$ cat config.mk
export PLATFORM = asap7
export DESIGN_NAME = tic_tac_toe_ai_flat
export DESIGN_NICKNAME = d
export VERILOG_FILES = /design/src/rtl/tic_tac_toe_pkg.sv /design/src/rtl/tic_tac_toe_ai_if.sv /design/src/rtl/ttt_line_eval.sv /design/src/rtl/tic_tac_toe_ai.sv /design/src/flat_wrapper.sv
export SDC_FILE = /design/constraint.sdc
export NUM_CORES = 1
export LEC_CHECK = 0
export BUFFER_PORTS_ARGS = -buffer_cell BUFx4_ASAP7_75t_R
export CORE_MARGIN = 1
export CORE_UTILIZATION = 30
export CORNER = WC
export CTS_CLUSTER_DIAMETER = 50
export DETAILED_ROUTE_END_ITERATION = 8
export PLACE_DENSITY_LB_ADDON = 0.05
export SYNTH_ARGS = -nofsm -noshare
export SYNTH_HDL_FRONTEND = slang
export SYNTH_HIERARCHICAL = 1
export SYNTH_MINIMUM_KEEP_SIZE = 0
export SYNTH_SLANG_ARGS = --single-unit
$ cat constraint.sdc
# times in ps, capacitances in fF
create_clock -name clk -period 765 [get_ports clk]
set_input_delay 191.25 -clock clk [delete_from_list [all_inputs] [get_ports clk]]
set_output_delay 191.25 -clock clk [all_outputs]
set_load 2 [all_outputs]
$ cat src/rtl/tic_tac_toe_pkg.sv
// Shared encodings, scan tables and FSM state type for the tic-tac-toe computer opponent.
package tic_tac_toe_pkg;

    localparam logic [1:0] EMPTY    = 2'b00;
    localparam logic [1:0] PLAYER   = 2'b01;
    localparam logic [1:0] COMPUTER = 2'b10;

    localparam logic [1:0] WHO_NONE     = 2'b00;
    localparam logic [1:0] WHO_PLAYER   = 2'b01;
    localparam logic [1:0] WHO_COMPUTER = 2'b10;

    // Rows, then columns, then the two diagonals.
    localparam logic [3:0] LINE_TABLE [8][3] = '{
        '{4'd0, 4'd1, 4'd2},
        '{4'd3, 4'd4, 4'd5},
        '{4'd6, 4'd7, 4'd8},
        '{4'd0, 4'd3, 4'd6},
        '{4'd1, 4'd4, 4'd7},
        '{4'd2, 4'd5, 4'd8},
        '{4'd0, 4'd4, 4'd8},
        '{4'd2, 4'd4, 4'd6}
    };

    // Centre, corners, edges.
    localparam logic [3:0] PREF_ORDER [9] = '{
        4'd4, 4'd0, 4'd2, 4'd6, 4'd8, 4'd1, 4'd3, 4'd5, 4'd7
    };

    typedef enum logic [2:0] {
        ST_IDLE,
        ST_SCAN_WIN,
        ST_SCAN_BLOCK,
        ST_SCAN_PREF,
        ST_ISSUE,
        ST_REJECT
    } ai_state_t;

endpackage

$ cat src/rtl/tic_tac_toe_ai_if.sv
// Move interface between the game (master) and the computer opponent (slave).
interface tic_tac_toe_ai_if;
    logic       turn_req;
    logic [1:0] pos1, pos2, pos3, pos4, pos5, pos6, pos7, pos8, pos9;
    logic [1:0] who;
    logic [3:0] computer_position;
    logic       pc;
    logic       busy;
    logic       no_move;

    modport master (
        output turn_req, pos1, pos2, pos3, pos4, pos5, pos6, pos7, pos8, pos9, who,
        input  computer_position, pc, busy, no_move
    );

    modport slave (
        input  turn_req, pos1, pos2, pos3, pos4, pos5, pos6, pos7, pos8, pos9, who,
        output computer_position, pc, busy, no_move
    );
endinterface

$ cat src/rtl/ttt_line_eval.sv
// Flags a line holding two cells of the given mark plus one empty cell, and names that empty cell.
import tic_tac_toe_pkg::*;

module ttt_line_eval (
    input  logic [1:0] cell_a,
    input  logic [1:0] cell_b,
    input  logic [1:0] cell_c,
    input  logic [1:0] mark,
    output logic       hit,
    output logic [1:0] empty_slot
);
    logic a_m, b_m, c_m, a_e, b_e, c_e;

    assign a_m = (cell_a == mark);
    assign b_m = (cell_b == mark);
    assign c_m = (cell_c == mark);
    assign a_e = (cell_a == EMPTY);
    assign b_e = (cell_b == EMPTY);
    assign c_e = (cell_c == EMPTY);

    assign hit = (a_m & b_m & c_e) | (a_m & c_m & b_e) | (b_m & c_m & a_e);
    // Only meaningful when hit is set, in which case exactly one cell is empty.
    assign empty_slot = a_e ? 2'd0 : (b_e ? 2'd1 : 2'd2);
endmodule

$ cat src/rtl/tic_tac_toe_ai.sv
// Computer opponent: snapshots the board, scans win/block/preference one step per cycle, strobes the move.
import tic_tac_toe_pkg::*;

// state         | meaning
// ST_IDLE       | waiting for turn_req
// ST_SCAN_WIN   | one line per cycle, looking for two COMPUTER + one EMPTY
// ST_SCAN_BLOCK | one line per cycle, looking for two PLAYER + one EMPTY
// ST_SCAN_PREF  | one preference cell per cycle, first EMPTY wins
// ST_ISSUE      | pc held high PC_HOLD cycles with computer_position stable
// ST_REJECT     | game already decided or board full; pulse no_move
module tic_tac_toe_ai #(
    parameter int PC_HOLD = 5
) (
    input logic             clk,
    input logic             rst,
    tic_tac_toe_ai_if.slave bus
);
    localparam logic [3:0] HOLD_LOAD = 4'(PC_HOLD - 1);

    ai_state_t  state, state_nxt;
    logic [1:0] snap [9];
    logic [1:0] cells_in [9];
    logic       snap_load;
    logic [3:0] idx, idx_nxt;
    logic [3:0] hold_cnt, hold_cnt_nxt;
    logic [3:0] position, position_nxt;
    logic       pc_q, pc_nxt;
    logic       no_move_q, no_move_nxt;

    logic [3:0] cell_a_idx, cell_b_idx, cell_c_idx, slot_cell, pref_cell;
    logic [1:0] mark;
    logic       hit;
    logic [1:0] empty_slot;

    assign cells_in[0] = bus.pos1;
    assign cells_in[1] = bus.pos2;
    assign cells_in[2] = bus.pos3;
    assign cells_in[3] = bus.pos4;
    assign cells_in[4] = bus.pos5;
    assign cells_in[5] = bus.pos6;
    assign cells_in[6] = bus.pos7;
    assign cells_in[7] = bus.pos8;
    assign cells_in[8] = bus.pos9;

    assign cell_a_idx = LINE_TABLE[idx[2:0]][0];
    assign cell_b_idx = LINE_TABLE[idx[2:0]][1];
    assign cell_c_idx = LINE_TABLE[idx[2:0]][2];
    assign pref_cell  = PREF_ORDER[idx];
    assign mark       = (state == ST_SCAN_BLOCK) ? PLAYER : COMPUTER;
    assign slot_cell  = (empty_slot == 2'd0) ? cell_a_idx :
                        (empty_slot == 2'd1) ? cell_b_idx : cell_c_idx;

    ttt_line_eval u_line_eval (
        .cell_a     (snap[cell_a_idx]),
        .cell_b     (snap[cell_b_idx]),
        .cell_c     (snap[cell_c_idx]),
        .mark       (mark),
        .hit        (hit),
        .empty_slot (empty_slot)
    );

    always_ff @(posedge clk or negedge rst) begin
        if (!rst) begin
            for (int i = 0; i < 9; i++) snap[i] <= EMPTY;
        end else if (snap_load) begin
            for (int i = 0; i < 9; i++) snap[i] <= cells_in[i];
        end
    end

    always_ff @(posedge clk or negedge rst) begin
        if (!rst) begin
            state     <= ST_IDLE;
            idx       <= '0;
            hold_cnt  <= '0;
            position  <= '0;
            pc_q      <= 1'b0;
            no_move_q <= 1'b0;
        end else begin
            state     <= state_nxt;
            idx       <= idx_nxt;
            hold_cnt  <= hold_cnt_nxt;
            position  <= position_nxt;
            pc_q      <= pc_nxt;
            no_move_q <= no_move_nxt;
        end
    end

    always_comb begin
        state_nxt    = state;
        idx_nxt      = idx;
        hold_cnt_nxt = hold_cnt;
        position_nxt = position;
        pc_nxt       = pc_q;
        no_move_nxt  = 1'b0;
        snap_load    = 1'b0;
        case (state)
            ST_IDLE: begin
                pc_nxt = 1'b0;
                if (bus.turn_req) begin
                    if (bus.who == WHO_NONE) begin
                        snap_load = 1'b1;
                        idx_nxt   = '0;
                        state_nxt = ST_SCAN_WIN;
                    end else begin
                        state_nxt = ST_REJECT;
                    end
                end
            end
            ST_SCAN_WIN, ST_SCAN_BLOCK: begin
                if (hit) begin
                    position_nxt = slot_cell;
                    pc_nxt       = 1'b1;
                    hold_cnt_nxt = HOLD_LOAD;
                    state_nxt    = ST_ISSUE;
                end else if (idx == 4'd7) begin
                    idx_nxt   = '0;
                    state_nxt = (state == ST_SCAN_WIN) ? ST_SCAN_BLOCK : ST_SCAN_PREF;
                end else begin
                    idx_nxt = idx + 4'd1;
                end
            end
            ST_SCAN_PREF: begin
                if (snap[pref_cell] == EMPTY) begin
                    position_nxt = pref_cell;
                    pc_nxt       = 1'b1;
                    hold_cnt_nxt = HOLD_LOAD;
                    state_nxt    = ST_ISSUE;
                end else if (idx == 4'd8) begin
                    state_nxt = ST_REJECT;
                end else begin
                    idx_nxt = idx + 4'd1;
                end
            end
            ST_ISSUE: begin
                if (hold_cnt == 4'd0) begin
                    pc_nxt    = 1'b0;
                    state_nxt = ST_IDLE;
                end else begin
                    hold_cnt_nxt = hold_cnt - 4'd1;
                end
            end
            ST_REJECT: begin
                no_move_nxt = 1'b1;
                state_nxt   = ST_IDLE;
            end
            default: state_nxt = ST_IDLE;
        endcase
    end

    assign bus.computer_position = position;
    assign bus.pc                = pc_q;
    assign bus.busy              = (state != ST_IDLE);
    assign bus.no_move           = no_move_q;

endmodule

$ cat src/flat_wrapper.sv
// flat-port wrapper written by rule: the top's interface ports become plain ports
module tic_tac_toe_ai_flat 
#(
    parameter int PC_HOLD = 5
)
  (clk, rst, bus_turn_req, bus_pos1, bus_pos2, bus_pos3, bus_pos4, bus_pos5, bus_pos6, bus_pos7, bus_pos8, bus_pos9, bus_who, bus_computer_position, bus_pc, bus_busy, bus_no_move);
  tic_tac_toe_ai_if bus_i ();
  input logic clk;
  input logic rst;
  input wire logic [$bits(bus_i.turn_req)-1:0] bus_turn_req;
  input wire logic [$bits(bus_i.pos1)-1:0] bus_pos1;
  input wire logic [$bits(bus_i.pos2)-1:0] bus_pos2;
  input wire logic [$bits(bus_i.pos3)-1:0] bus_pos3;
  input wire logic [$bits(bus_i.pos4)-1:0] bus_pos4;
  input wire logic [$bits(bus_i.pos5)-1:0] bus_pos5;
  input wire logic [$bits(bus_i.pos6)-1:0] bus_pos6;
  input wire logic [$bits(bus_i.pos7)-1:0] bus_pos7;
  input wire logic [$bits(bus_i.pos8)-1:0] bus_pos8;
  input wire logic [$bits(bus_i.pos9)-1:0] bus_pos9;
  input wire logic [$bits(bus_i.who)-1:0] bus_who;
  output wire logic [$bits(bus_i.computer_position)-1:0] bus_computer_position;
  output wire logic [$bits(bus_i.pc)-1:0] bus_pc;
  output wire logic [$bits(bus_i.busy)-1:0] bus_busy;
  output wire logic [$bits(bus_i.no_move)-1:0] bus_no_move;
  assign bus_i.turn_req = bus_turn_req;
  assign bus_i.pos1 = bus_pos1;
  assign bus_i.pos2 = bus_pos2;
  assign bus_i.pos3 = bus_pos3;
  assign bus_i.pos4 = bus_pos4;
  assign bus_i.pos5 = bus_pos5;
  assign bus_i.pos6 = bus_pos6;
  assign bus_i.pos7 = bus_pos7;
  assign bus_i.pos8 = bus_pos8;
  assign bus_i.pos9 = bus_pos9;
  assign bus_i.who = bus_who;
  assign bus_computer_position = bus_i.computer_position;
  assign bus_pc = bus_i.pc;
  assign bus_busy = bus_i.busy;
  assign bus_no_move = bus_i.no_move;
  tic_tac_toe_ai #(.PC_HOLD(PC_HOLD)) u_core (.clk(clk), .rst(rst), .bus(bus_i));
endmodule
==> reports/metrics.yaml, run 1 <==
status: "complete, but fails checks"
violations: "setup timing"
yosysTopAreaCell: "DFFASRHQNx1"
grt_pass1_wl_um: 1580
rows: 42
wl_per_cell_um: 1.98
rsz0062_at_grt: "yes"
cts_tree: "built"
via_count: 3425
p_per_area_mw_per_mm2: 8880
start_util_pct: 30.9
cts_buffers: 5
avgSynthCellArea_sq_um: 0.125
fin_crit_ps: 774
setup_tns_ps: -8.75
hp-class: "flip-flop to flip-flop"
clock.fmax_mhz: 1290
antenna_cells: 0
crit_path_start_kind: "flip-flop"
ys_seq_elements: 35
path_max_fanout: 6
die_x_um: 13.7
fin_skew_ps: 4.75
antenna_left: 0
clockRootBuffer: "BUFx4"
drv_cap: 0
syn_area_sq_um: 40.7
place_congestion: 0.561
hold_viol: 0
wl_m3_um: 494
setup_viol: 1
irDropWorstVdd_v: 0.00196
worst_slack_ps: -8.75
wl_m4_um: 60
cts_sinks: 35
crit_chain: "BUFx6f > BUFx2 > AND2x2 > AO222x2 > AO21x1 > INVx1 > XOR2x2 > OA33x2 > OA21x2 > OAI22x1 > INVx1 > OA211x2 > OR2x2 > AO21x1 > OR3x1 > OAI21x1"
die_y_um: 13.7
synth_cell_types: 37
async_reset_ff_share_pct: 100
slew_headroom_pct: 35.8
port-buffer-count: 29
dp_slack_ps: -6.60
fp.coreArea_sq_um: 132
clk_latency_ps: 82
avgViaCountPerCell: 6.64
setup.worst_path.end_class: "flip-flop"
finalMaxSlewViolations: 0
drive_above_1_share_pct: 40.0
yosysWarnings: 34
critPathKind: "flip-flop to flip-flop"
area_growth_pct: 26.2
leakagePower_nw: 550
wl_m2_um: 441
synth-main-ff-cell: "DFFASRHQNx1"
tightest_slew_ps: 206
grt_start_max_net_pins: 36
worst-r2r-setup-slack_ps: -9
htree_levels: 2
hpwlAfterDp_um: 817
drc: 0
layout_commonest_cell: "BUFx2"
ios: 30
drt_iter0_drc: 76
grt_usage_pct: 7.00
clkTransAtPathRegs_ps: 31
netlist_instances: 325
crit_required_ps: 816
synth_area_leaders: "DFFASRHQNx1 (33%), AO21x1 (9.0%), AND2x2 (6.7%), INVx1 (4.4%), OA21x2 (4.0%)"
utilization_pct: 39.1
finalCritPeriodShare_pct: 101
slowest_stage: "DFFASRHQNx1"
dr.pass1.iters: 3
synth-seq-area-share_pct: 32.6
final_cell_mix: "BUFx2 (43), AO21x1 (42), INVx1 (40)"
arrival_ps: 825
max_stage_delay_ps: 102
grt_overflow: 0
cts.path.max_buffers: 2
synth_top_area_share_pct: 32.6
drt_wl_total_um: 1020
layout.nets: 456
dieArea_sq_um: 186
grt_pass1_vias: 3134
-- sequential cells by signal, indices dropped and copies added, names as in the netlist --
signal / flops
u_core/bus.computer_position: 4
u_core/hold_cnt: 4
u_core/bus.pc: 1
u_core/idx: 4
u_core/bus.no_move: 1
u_core/snap: 18
u_core/state: 3
-- cell type report --
cell class,instances,area (sq um)
flip-flops and latches,35,13.3
fillers,701,80.2
tie cells,35,1.53
repair buffers,86,7.68
multi-input cells,229,24.1
clock buffers,6,0.583
inverters,41,1.81
well taps,84,2.45
-- through the flow --
stage	std cells	power [mW]	instance area, sq um	hold WS [ps]
floorplan	359	0.349	42.5	79.0
global placement	507	0.425	50.3	82.4
detailed placement	507	0.424	50.3	84.6
CTS	514	0.453	51.0	84.6
global route	516	0.478	51.4	88.2
finish	516	0.457	51.4	83.7
-- synth_stat cells, drive strengths merged (2+ instances only) --
cell and n:
AO21 42, INV 41, DFFASRHQN 35, AND2 31
BUF 19, NOR2 17, NAND2 16, OA21 16
AND3 13, OR3 13, AO32 12, OA211 8
AO221 7, AO22 7, OAI21 7, AOI21 6
XOR2 6, AND4 5, AO222 4, OR2 4
XNOR2 3, AOI211 2, OAI22 2, OR4 2
-- critical path, delay by kind of cell (launching register included) --
family / cells / cell delay [ps]
compound gates: 8 / 348
xor+xnor: 1 / 44
buf+inv: 4 / 121
flops: 1 / 102
simple gates: 3 / 128
-- where the power goes --
| part | switching [mW] | internal [mW] |
|---|---|---|
| sequential | 0.0160 | 0.0681 |
| clock | 0.0136 | 0.0102 |
| combinational | 0.157 | 0.191 |
| total | 0.187 | 0.269 |
-- kinds of logic (layout without fill, tap and decap cells) --
group	Yosys count	in the layout	share of synthesized area (%)
AOI/OAI and AO/OA	116	116	31.8
and+or+nand+nor	104	104	23.1
buffers and inverters	60	133	8.84
DFF	35	35	32.6
xor gates and xnor gates	9	9	3.58
other	1	35	0.107
-- final timing paths --
check | endpoint | depth (start not counted) | from
min | u_core/bus.computer_position[1] | 1 | u_core/bus.computer_position[1]
min reg2reg | u_core/bus.computer_position[1] | 1 | u_core/bus.computer_position[1]
min in group asynchronous | u_core/hold_cnt[2] | 1 | rst
max | u_core/bus.computer_position[1] | 16 | u_core/idx[1]
max reg2reg | u_core/bus.computer_position[1] | 16 | u_core/idx[1]
max in group asynchronous | u_core/snap[14] | 1 | rst
-- routing by layer --
| layer | vias to the layer above | global-route usage, % | part of all wire (%) |
|---|---|---|---|
| M7 | - | 0 | 0 |
| M6 | 0 | 0 | 0 |
| M5 | 0 | 2.08 | 2.8 |
| M4 | 27 | 2.06 | 5.9 |
| M3 | 147 | 13.8 | 48 |
| M2 | 1923 | 16.2 | 43 |
| M1 | 1328 | - | - |
-- timing repair --
action | CTS | global route
pin swaps | 3 | 19
setup endpoints to repair | 3 | 13
hold endpoints to repair | 0 | 0
resized for setup | 2 | 8
hold buffers | 0 | 0
setup buffers | 1 | 2
Note: power is estimated with default switching activity, not from simulation.
==> run 2, diff against run 1 <==
--- a/config.mk
+++ b/config.mk
@@ -5,12 +5,12 @@
 export SDC_FILE = /design/constraint.sdc
 export NUM_CORES = 1
 export LEC_CHECK = 0
-export BUFFER_PORTS_ARGS = -buffer_cell BUFx4_ASAP7_75t_R
 export CORE_MARGIN = 1
 export CORE_UTILIZATION = 30
 export CORNER = WC
 export CTS_CLUSTER_DIAMETER = 50
 export DETAILED_ROUTE_END_ITERATION = 8
+export DONT_BUFFER_PORTS = 1
 export PLACE_DENSITY_LB_ADDON = 0.05
 export SYNTH_ARGS = -nofsm -noshare
 export SYNTH_HDL_FRONTEND = slang
==> reports/metrics.yaml, run 2 (synthesis results as in run 1) <==
hp-class: "input port to async pin"
drt_wl_total_um: 1030  # +0.68%
largest_register_ffs: 18  # unchanged
avgViaCountPerCell: 6.79  # +2.2%
cts_tree: "built"
wl_per_cell_um: 2.11  # +6.5%
layout.nets: 426  # -6.6%
arrival_ps: 829  # +4 ps
setup_tns_ps: -11.7  # -2.94 ps
place_congestion: 0.586  # +4.4%
rows: 42  # unchanged
wl_m4_um: 70  # +17%
hold_ws_ps: 72.4  # -11.3 ps
tightest_slew_ps: 210  # +4.90 ps
layout_commonest_cell: "AO21x1"
path_max_fanout: 7  # +1
start_util_pct: 30.9  # unchanged
wl_m3_um: 491  # -0.61%
clkTransAtPathRegs_ps: 34  # +3 ps
port-buffer-count: 0  # -100%
crit_chain: "BUFx6f > AND2x4 > AO22x2 > AO222x2 > AO21x1 > INVx1 > XOR2x2 > OA33x2 > OA21x2 > OAI22x1 > INVx1 > OA211x2 > OR2x2 > AO21x1 > OR3x1 > OAI21x1"
irDropWorstVdd_v: 0.00209  # +6.4%
grt_start_max_net_pins: 36  # unchanged
final_cell_mix: "AO21x1 (41), BUFx2 (40), INVx1 (39)"
area_growth_pct: 19.8
postCtsHoldBufs: 0  # unchanged
dieArea_sq_um: 186  # unchanged
grt_pass1_wl_um: 1610  # +1.8%
crit_required_ps: 818  # about the same
hpwlAfterDp_um: 809  # -0.99%
clock.fmax_mhz: 1290  # -0.32%
grt_overflow: 0  # unchanged
clockRootBuffer: "BUFx4"
setup_viol: 2  # +1
via_count: 3312  # -3.3%
utilization_pct: 37.1  # -2.0 points
drc: 0  # unchanged
antenna_left: 0  # unchanged
drv_cap: 0  # unchanged
p_per_area_mw_per_mm2: 9430  # +6.1%
fin_skew_ps: 4.84  # +0.0867 ps
finalCritPeriodShare_pct: 101  # +0.32 points
antenna_cells: 0  # unchanged
crit_path_start_kind: "flip-flop"
slew_headroom_pct: 34.2  # -1.5 points
ios: 30  # unchanged
drt_iter0_drc: 144  # +89%
htree_levels: 2  # unchanged
fin_cells: 488  # -5.4%
dr.pass1.iters: 4  # +1
die_y_um: 13.7  # unchanged
slowest_stage: "DFFASRHQNx1"
die_x_um: 13.7  # unchanged
dp_cells: 472  # -6.9%
top_register: "u_core/snap"
violations: "setup timing"
cts_buffers: 5  # unchanged
grt_usage_pct: 7.13  # +0.12 points
cts.path.max_buffers: 2  # unchanged
max_stage_delay_ps: 109  # +7 ps
fin_crit_ps: 776  # +2.46 ps
status: "complete, but fails checks"
leakagePower_nw: 507  # -7.9%
worst_slack_ps: -11.2  # -2.46 ps
wl_m2_um: 437  # -0.91%
clk_latency_ps: 82  # about the same
setup.worst_path.end_class: "flip-flop"
finalMaxSlewViolations: 0  # unchanged
rsz0062_at_grt: "yes"
grt_pass1_vias: 3114  # -0.64%
drive_above_1_share_pct: 35.9  # -4.2 points
power_mw: 0.460  # +0.70%
critPathKind: "flip-flop to flip-flop"
cts_sinks: 35  # unchanged
hold_viol: 0  # unchanged
fp.coreArea_sq_um: 132  # unchanged
## run 2: report_power, final
group | leakage, nW | switching, mW | internal, mW
clock network | 21.0 | 0.0150 | 0.0220
registers | 79.4 | 0.0173 | 0.0681
logic | 407 | 0.155 | 0.182
total | 507 | 0.187 | 0.273
## run 2: path summary, 6_finish.rpt
| kind | from | to | slack [ps] | depth (start not counted) |
|---|---|---|---|---|
| max | u_core/idx[0] | u_core/bus.computer_position[1] | -11 | 16 |
| min | rst | u_core/hold_cnt[2] | 72 | 0 |
| max reg2reg | u_core/idx[0] | u_core/bus.computer_position[1] | -11 | 16 |
| min reg2reg | u_core/bus.computer_position[1] | u_core/bus.computer_position[1] | 81 | 1 |
| max in group asynchronous | rst | u_core/snap[5] | 674 | 0 |
| min in group clk | u_core/bus.computer_position[1] | u_core/bus.computer_position[1] | 81 | 1 |
## run 2: through the flow
step	worst slack (ps)	instance area [sq um]
2_1_floorplan	-64.8	42.5
3_3_place_gp	-8.13	46.9
3_5_place_dp	-18.9	46.9
4_1_cts	-11.5	48.3
5_1_grt	-32.1	48.8
6_report	-11.2	48.8
## run 2: worst max-delay path, delay by kind of cell (launching register included)
kind            cells  cell delay, ps
buf+inv             3              84
compound gates      9             384
xor+xnor            1              44
flops               1             109
simple gates        3             123
## run 2: area by class of cell
type,count,area (sq um)
Inverter,41,1.82
Sequential cell,35,13.3
Tap cell,84,2.45
Clock buffer,8,1.12
Multi-Input combinational cell,229,24.0
Tie cell,35,1.53
Fill cell,674,82.9
Timing Repair Buffer,56,4.61
## run 2: timing repair
item,in CTS,in global routing
setup buffers,2,6
gates resized for setup,3,5
endpoints found under the setup margin,8,11
pin swaps,1,6
## run 2: metal layers
| layer | vias up | track usage, % | part of all wire (%) |
|---|---|---|---|
| M1 | 1270 | - | - |
| M2 | 1864 | 16.9 | 42 |
| M3 | 156 | 13.8 | 48 |
| M4 | 22 | 2.08 | 6.8 |
| M5 | 0 | 1.97 | 3.0 |
| M6 | 0 | 0 | 0 |
| M7 | - | 0 | 0 |
==> run 3, diff against run 2 <==
--- a/config.mk
+++ b/config.mk
@@ -5,6 +5,7 @@
 export SDC_FILE = /design/constraint.sdc
 export NUM_CORES = 1
 export LEC_CHECK = 0
+export ABC_AREA = 1
 export CORE_MARGIN = 1
 export CORE_UTILIZATION = 30
 export CORNER = WC
==> reports/metrics.yaml, run 3 <==
setup.worst_path.end_class: "flip-flop"
multi_input_area_sq_um: 28.6  # +19%
start_util_pct: 30.6  # -0.37 points
startpoint: "u_core/idx[2]"
postCtsHoldBufs: 0  # unchanged
drive_above_1_share_pct: 28.7  # -7.2 points
synth_area_leaders: "DFFASRHQNx1 (29%), NAND2x1 (9.0%), OAI21x1 (7.9%), OA21x2 (6.7%), NOR2x1 (5.0%)"
layout.nets: 447  # +4.9%
place_congestion: 0.576  # -1.7%
pwr-share-clk_pct: 6.8  # -1.3 points
place_area_sq_um: 50.1  # +6.8%
hold_viol: 0  # unchanged
antenna_cells: 0  # unchanged
seqPwrFrac_pct: 19.2  # +0.6 points
fin_skew_ps: 5.79  # +0.954 ps
p_sw_share_pct: 50.0  # +9.4 points
max_stage_delay_ps: 114  # +5 ps
arrival_ps: 792  # -37 ps
rows: 45  # +7.1%
dieArea_sq_um: 206  # +10%
grt_pass1_vias: 2960  # -4.9%
slowest_stage: "DFFASRHQNx1"
drt_wl_total_um: 1030  # -0.19%
die_x_um: 14.3  # +5.1%
yosysWarnings: 34  # unchanged
power_mw: 0.456  # -0.90%
port-buffer-count: 0  # unchanged
synth-main-ff-cell: "DFFASRHQNx1"
grt_start_max_net_pins: 37  # +2.8%
cts_buffers: 5  # unchanged
largest_register_ffs: 18  # unchanged
area_growth_pct: 13.2
synth_cell_types: 33  # -11%
status: "finished clean"
grt_overflow: 0  # unchanged
dr.pass1.iters: 3  # -1
synth_top_area_share_pct: 29.0  # -3.6 points
synth.most_common_cell: "INVx1"
p_comb_share_pct: 73.9  # +0.5 points
top_register: "u_core/snap"
hpwlAfterDp_um: 828  # +2.3%
cts.path.max_buffers: 2  # unchanged
critPathKind: "flip-flop to flip-flop"
crit_path_start_kind: "flip-flop"
wl_m3_um: 512  # +4.3%
wl_m2_um: 433  # -0.92%
clockRootBuffer: "BUFx4"
hold_ws_ps: 70.2  # -2.15 ps
fillCellCount: 773  # +15%
cts_tree: "built"
netSwitchingPower_mw: 0.228  # +22%
endpoint: "u_core/state[1]"
internal-power_mw: 0.228  # -17%
synth-seq-area-share_pct: 29.0  # -3.6 points
syn_area_sq_um: 45.7  # +12%
leakagePower_nw: 506  # -0.10%
grt_usage_pct: 6.27  # -0.86 points
avgViaCountPerCell: 6.30  # -7.2%
finalMaxSlewViolations: 0  # unchanged
slew_headroom_pct: 21.4  # -13 points
drc: 0  # unchanged
cts_sinks: 35  # unchanged
final_cell_mix: "INVx1 (47), NAND2x1 (47), DFFASRHQNx1 (35), TIEHIx1 (35), OAI21x1 (31)"
final_cell_area_sq_um: 51.8  # +6.2%
clkTransAtPathRegs_ps: 36  # +2 ps
utilization_pct: 34.6  # -2.4 points
wl_per_cell_um: 2.00  # -5.4%
ys_seq_elements: 35  # unchanged
drt_iter0_drc: 89  # -38%
r2r_cells: 20  # +4
setup_viol: 0  # -2
yosysTopAreaCell: "DFFASRHQNx1"
clk_latency_ps: 84  # +2 ps
via_count: 3242  # -2.1%
rsz0062_at_grt: "no"
finalCritPeriodShare_pct: 96.0  # -5.5 points
fp.coreArea_sq_um: 150  # +14%
crit_required_ps: 823  # +5 ps
drv_cap: 0  # unchanged
irDropWorstVdd_v: 0.00157  # -25%
p_per_area_mw_per_mm2: 8800  # -6.6%
worst-r2r-setup-slack_ps: 31  # +42 ps
crit_chain: "BUFx6f > BUFx3 > OAI21x1 > BUFx6f > AO21x1 > AND2x2 > OA21x2 > OAI22x1 > XOR2x2 > NOR2x1 > NAND3x1 > OAI21x1 > OR3x1 > INVx2 > NAND2x1 > NAND3x1 > INVx1 > OAI21x1 > NAND2x1 > NAND2x1"
async_reset_ff_share_pct: 100  # unchanged
ios: 30  # unchanged
fin_crit_ps: 734  # -42.0 ps
avgSynthCellArea_sq_um: 0.124  # -1.1%
grt_pass1_wl_um: 1610  # -0.31%
rr_endpoint: "u_core/state[1]"
hp-class: "input port to async pin"
path_max_fanout: 8  # +1
seqCellArea_sq_um: 13.3  # unchanged
wl_m4_um: 62  # -11%
ys_top_cells_by_count: "INVx1 (49), NAND2x1 (47), DFFASRHQNx1 (35), OAI21x1 (31), OA21x2 (30)"
die_y_um: 14.3  # +5.1%
antenna_left: 0  # unchanged
htree_levels: 2  # unchanged
netlist_instances: 369  # +14%
timing.rr.start: "u_core/idx[2]"
setup_tns_ps: 0  # +11.7 ps
tightest_slew_ps: 252  # +41.2 ps
clock.fmax_mhz: 1360  # +5.7%
[run 3: final cells by class]
| class | instances | area share [%] |
|---|---|---|
| clock buffers | 6 | 1.38 |
| repair buffers | 27 | 4.36 |
| tie cells | 35 | 2.96 |
| multi-input cells | 265 | 55.3 |
| clock inverters | 2 | 0.338 |
| well taps | 90 | 5.07 |
| inverters | 55 | 4.95 |
| flip-flops and latches | 35 | 25.6 |
[run 3: critical path, delay by kind of cell (launching register included)]
kind | cells | cell delay, ps
AND/OR/NAND/NOR | 8 | 220
buffers and inverters | 5 | 155
AO/OA/AOI/OAI | 6 | 155
flip-flops | 1 | 114
XOR/XNOR | 1 | 62
[run 3: worst min path at each step]
stage | start | end | slack, ps | cells after the start
6_report | rst | u_core/hold_cnt[2] | 70 | 0
5_1_grt | rst | u_core/hold_cnt[2] | 64 | 0
4_1_cts | rst | u_core/hold_cnt[2] | 66 | 0
3_5_place_dp | u_core/snap[2] | u_core/snap[2] | 105 | 2
3_3_place_gp | u_core/hold_cnt[3] | u_core/hold_cnt[3] | 105 | 3
2_1_floorplan | u_core/snap[2] | u_core/snap[2] | 100 | 2
[run 3: cells by family after synthesis]
group                  count (synthesis)  share of synthesized area, %
flip-flops                            35                          29.0
buffers and inverters                 68                          8.32
XOR/XNOR                               6                          2.10
AND/OR/NAND/NOR                      141                          31.8
AO/OA/AOI/OAI                        118                          28.6
other                                  1                        0.0956
[run 3: power by group through the flow]
| stage | Sequential [mW] | Clock (mW) | Combinational, mW |
|---|---|---|---|
| finish | 0.0877 | 0.0311 | 0.337 |
| global route | 0.0896 | 0.0333 | 0.357 |
| CTS | 0.0882 | 0.0321 | 0.334 |
| detailed placement | 0.0893 | 0 | 0.330 |
| global placement | 0.0893 | 0 | 0.329 |
| floorplan | 0.0856 | 0 | 0.296 |
[run 3: stage by stage]
step	setup slack (ps)	cells
floorplan	0.653	403
global placement	2.50	498
detailed placement	-2.51	498
CTS	3.26	508
global route	1.58	515
finish	30.8	515
[run 3: timing repair]
action / 4_1_cts / 5_1_grt
hold endpoints to repair: 0 / 0
gates resized for setup: 0 / 6
setup endpoints to repair: 2 / 15
pin swaps: 1 / 3
setup buffers: 2 / 7
[run 3: per-layer routing]
| layer | up-vias | track usage [%] | part of all wire (%) |
|---|---|---|---|
| M1 | 1283 | - | - |
| M2 | 1858 | 14.6 | 42 |
| M3 | 86 | 12.5 | 50 |
| M4 | 15 | 2.04 | 6.0 |
| M5 | 0 | 1.35 | 1.9 |
| M6 | 0 | 0 | 0 |
| M7 | - | 0 | 0 |
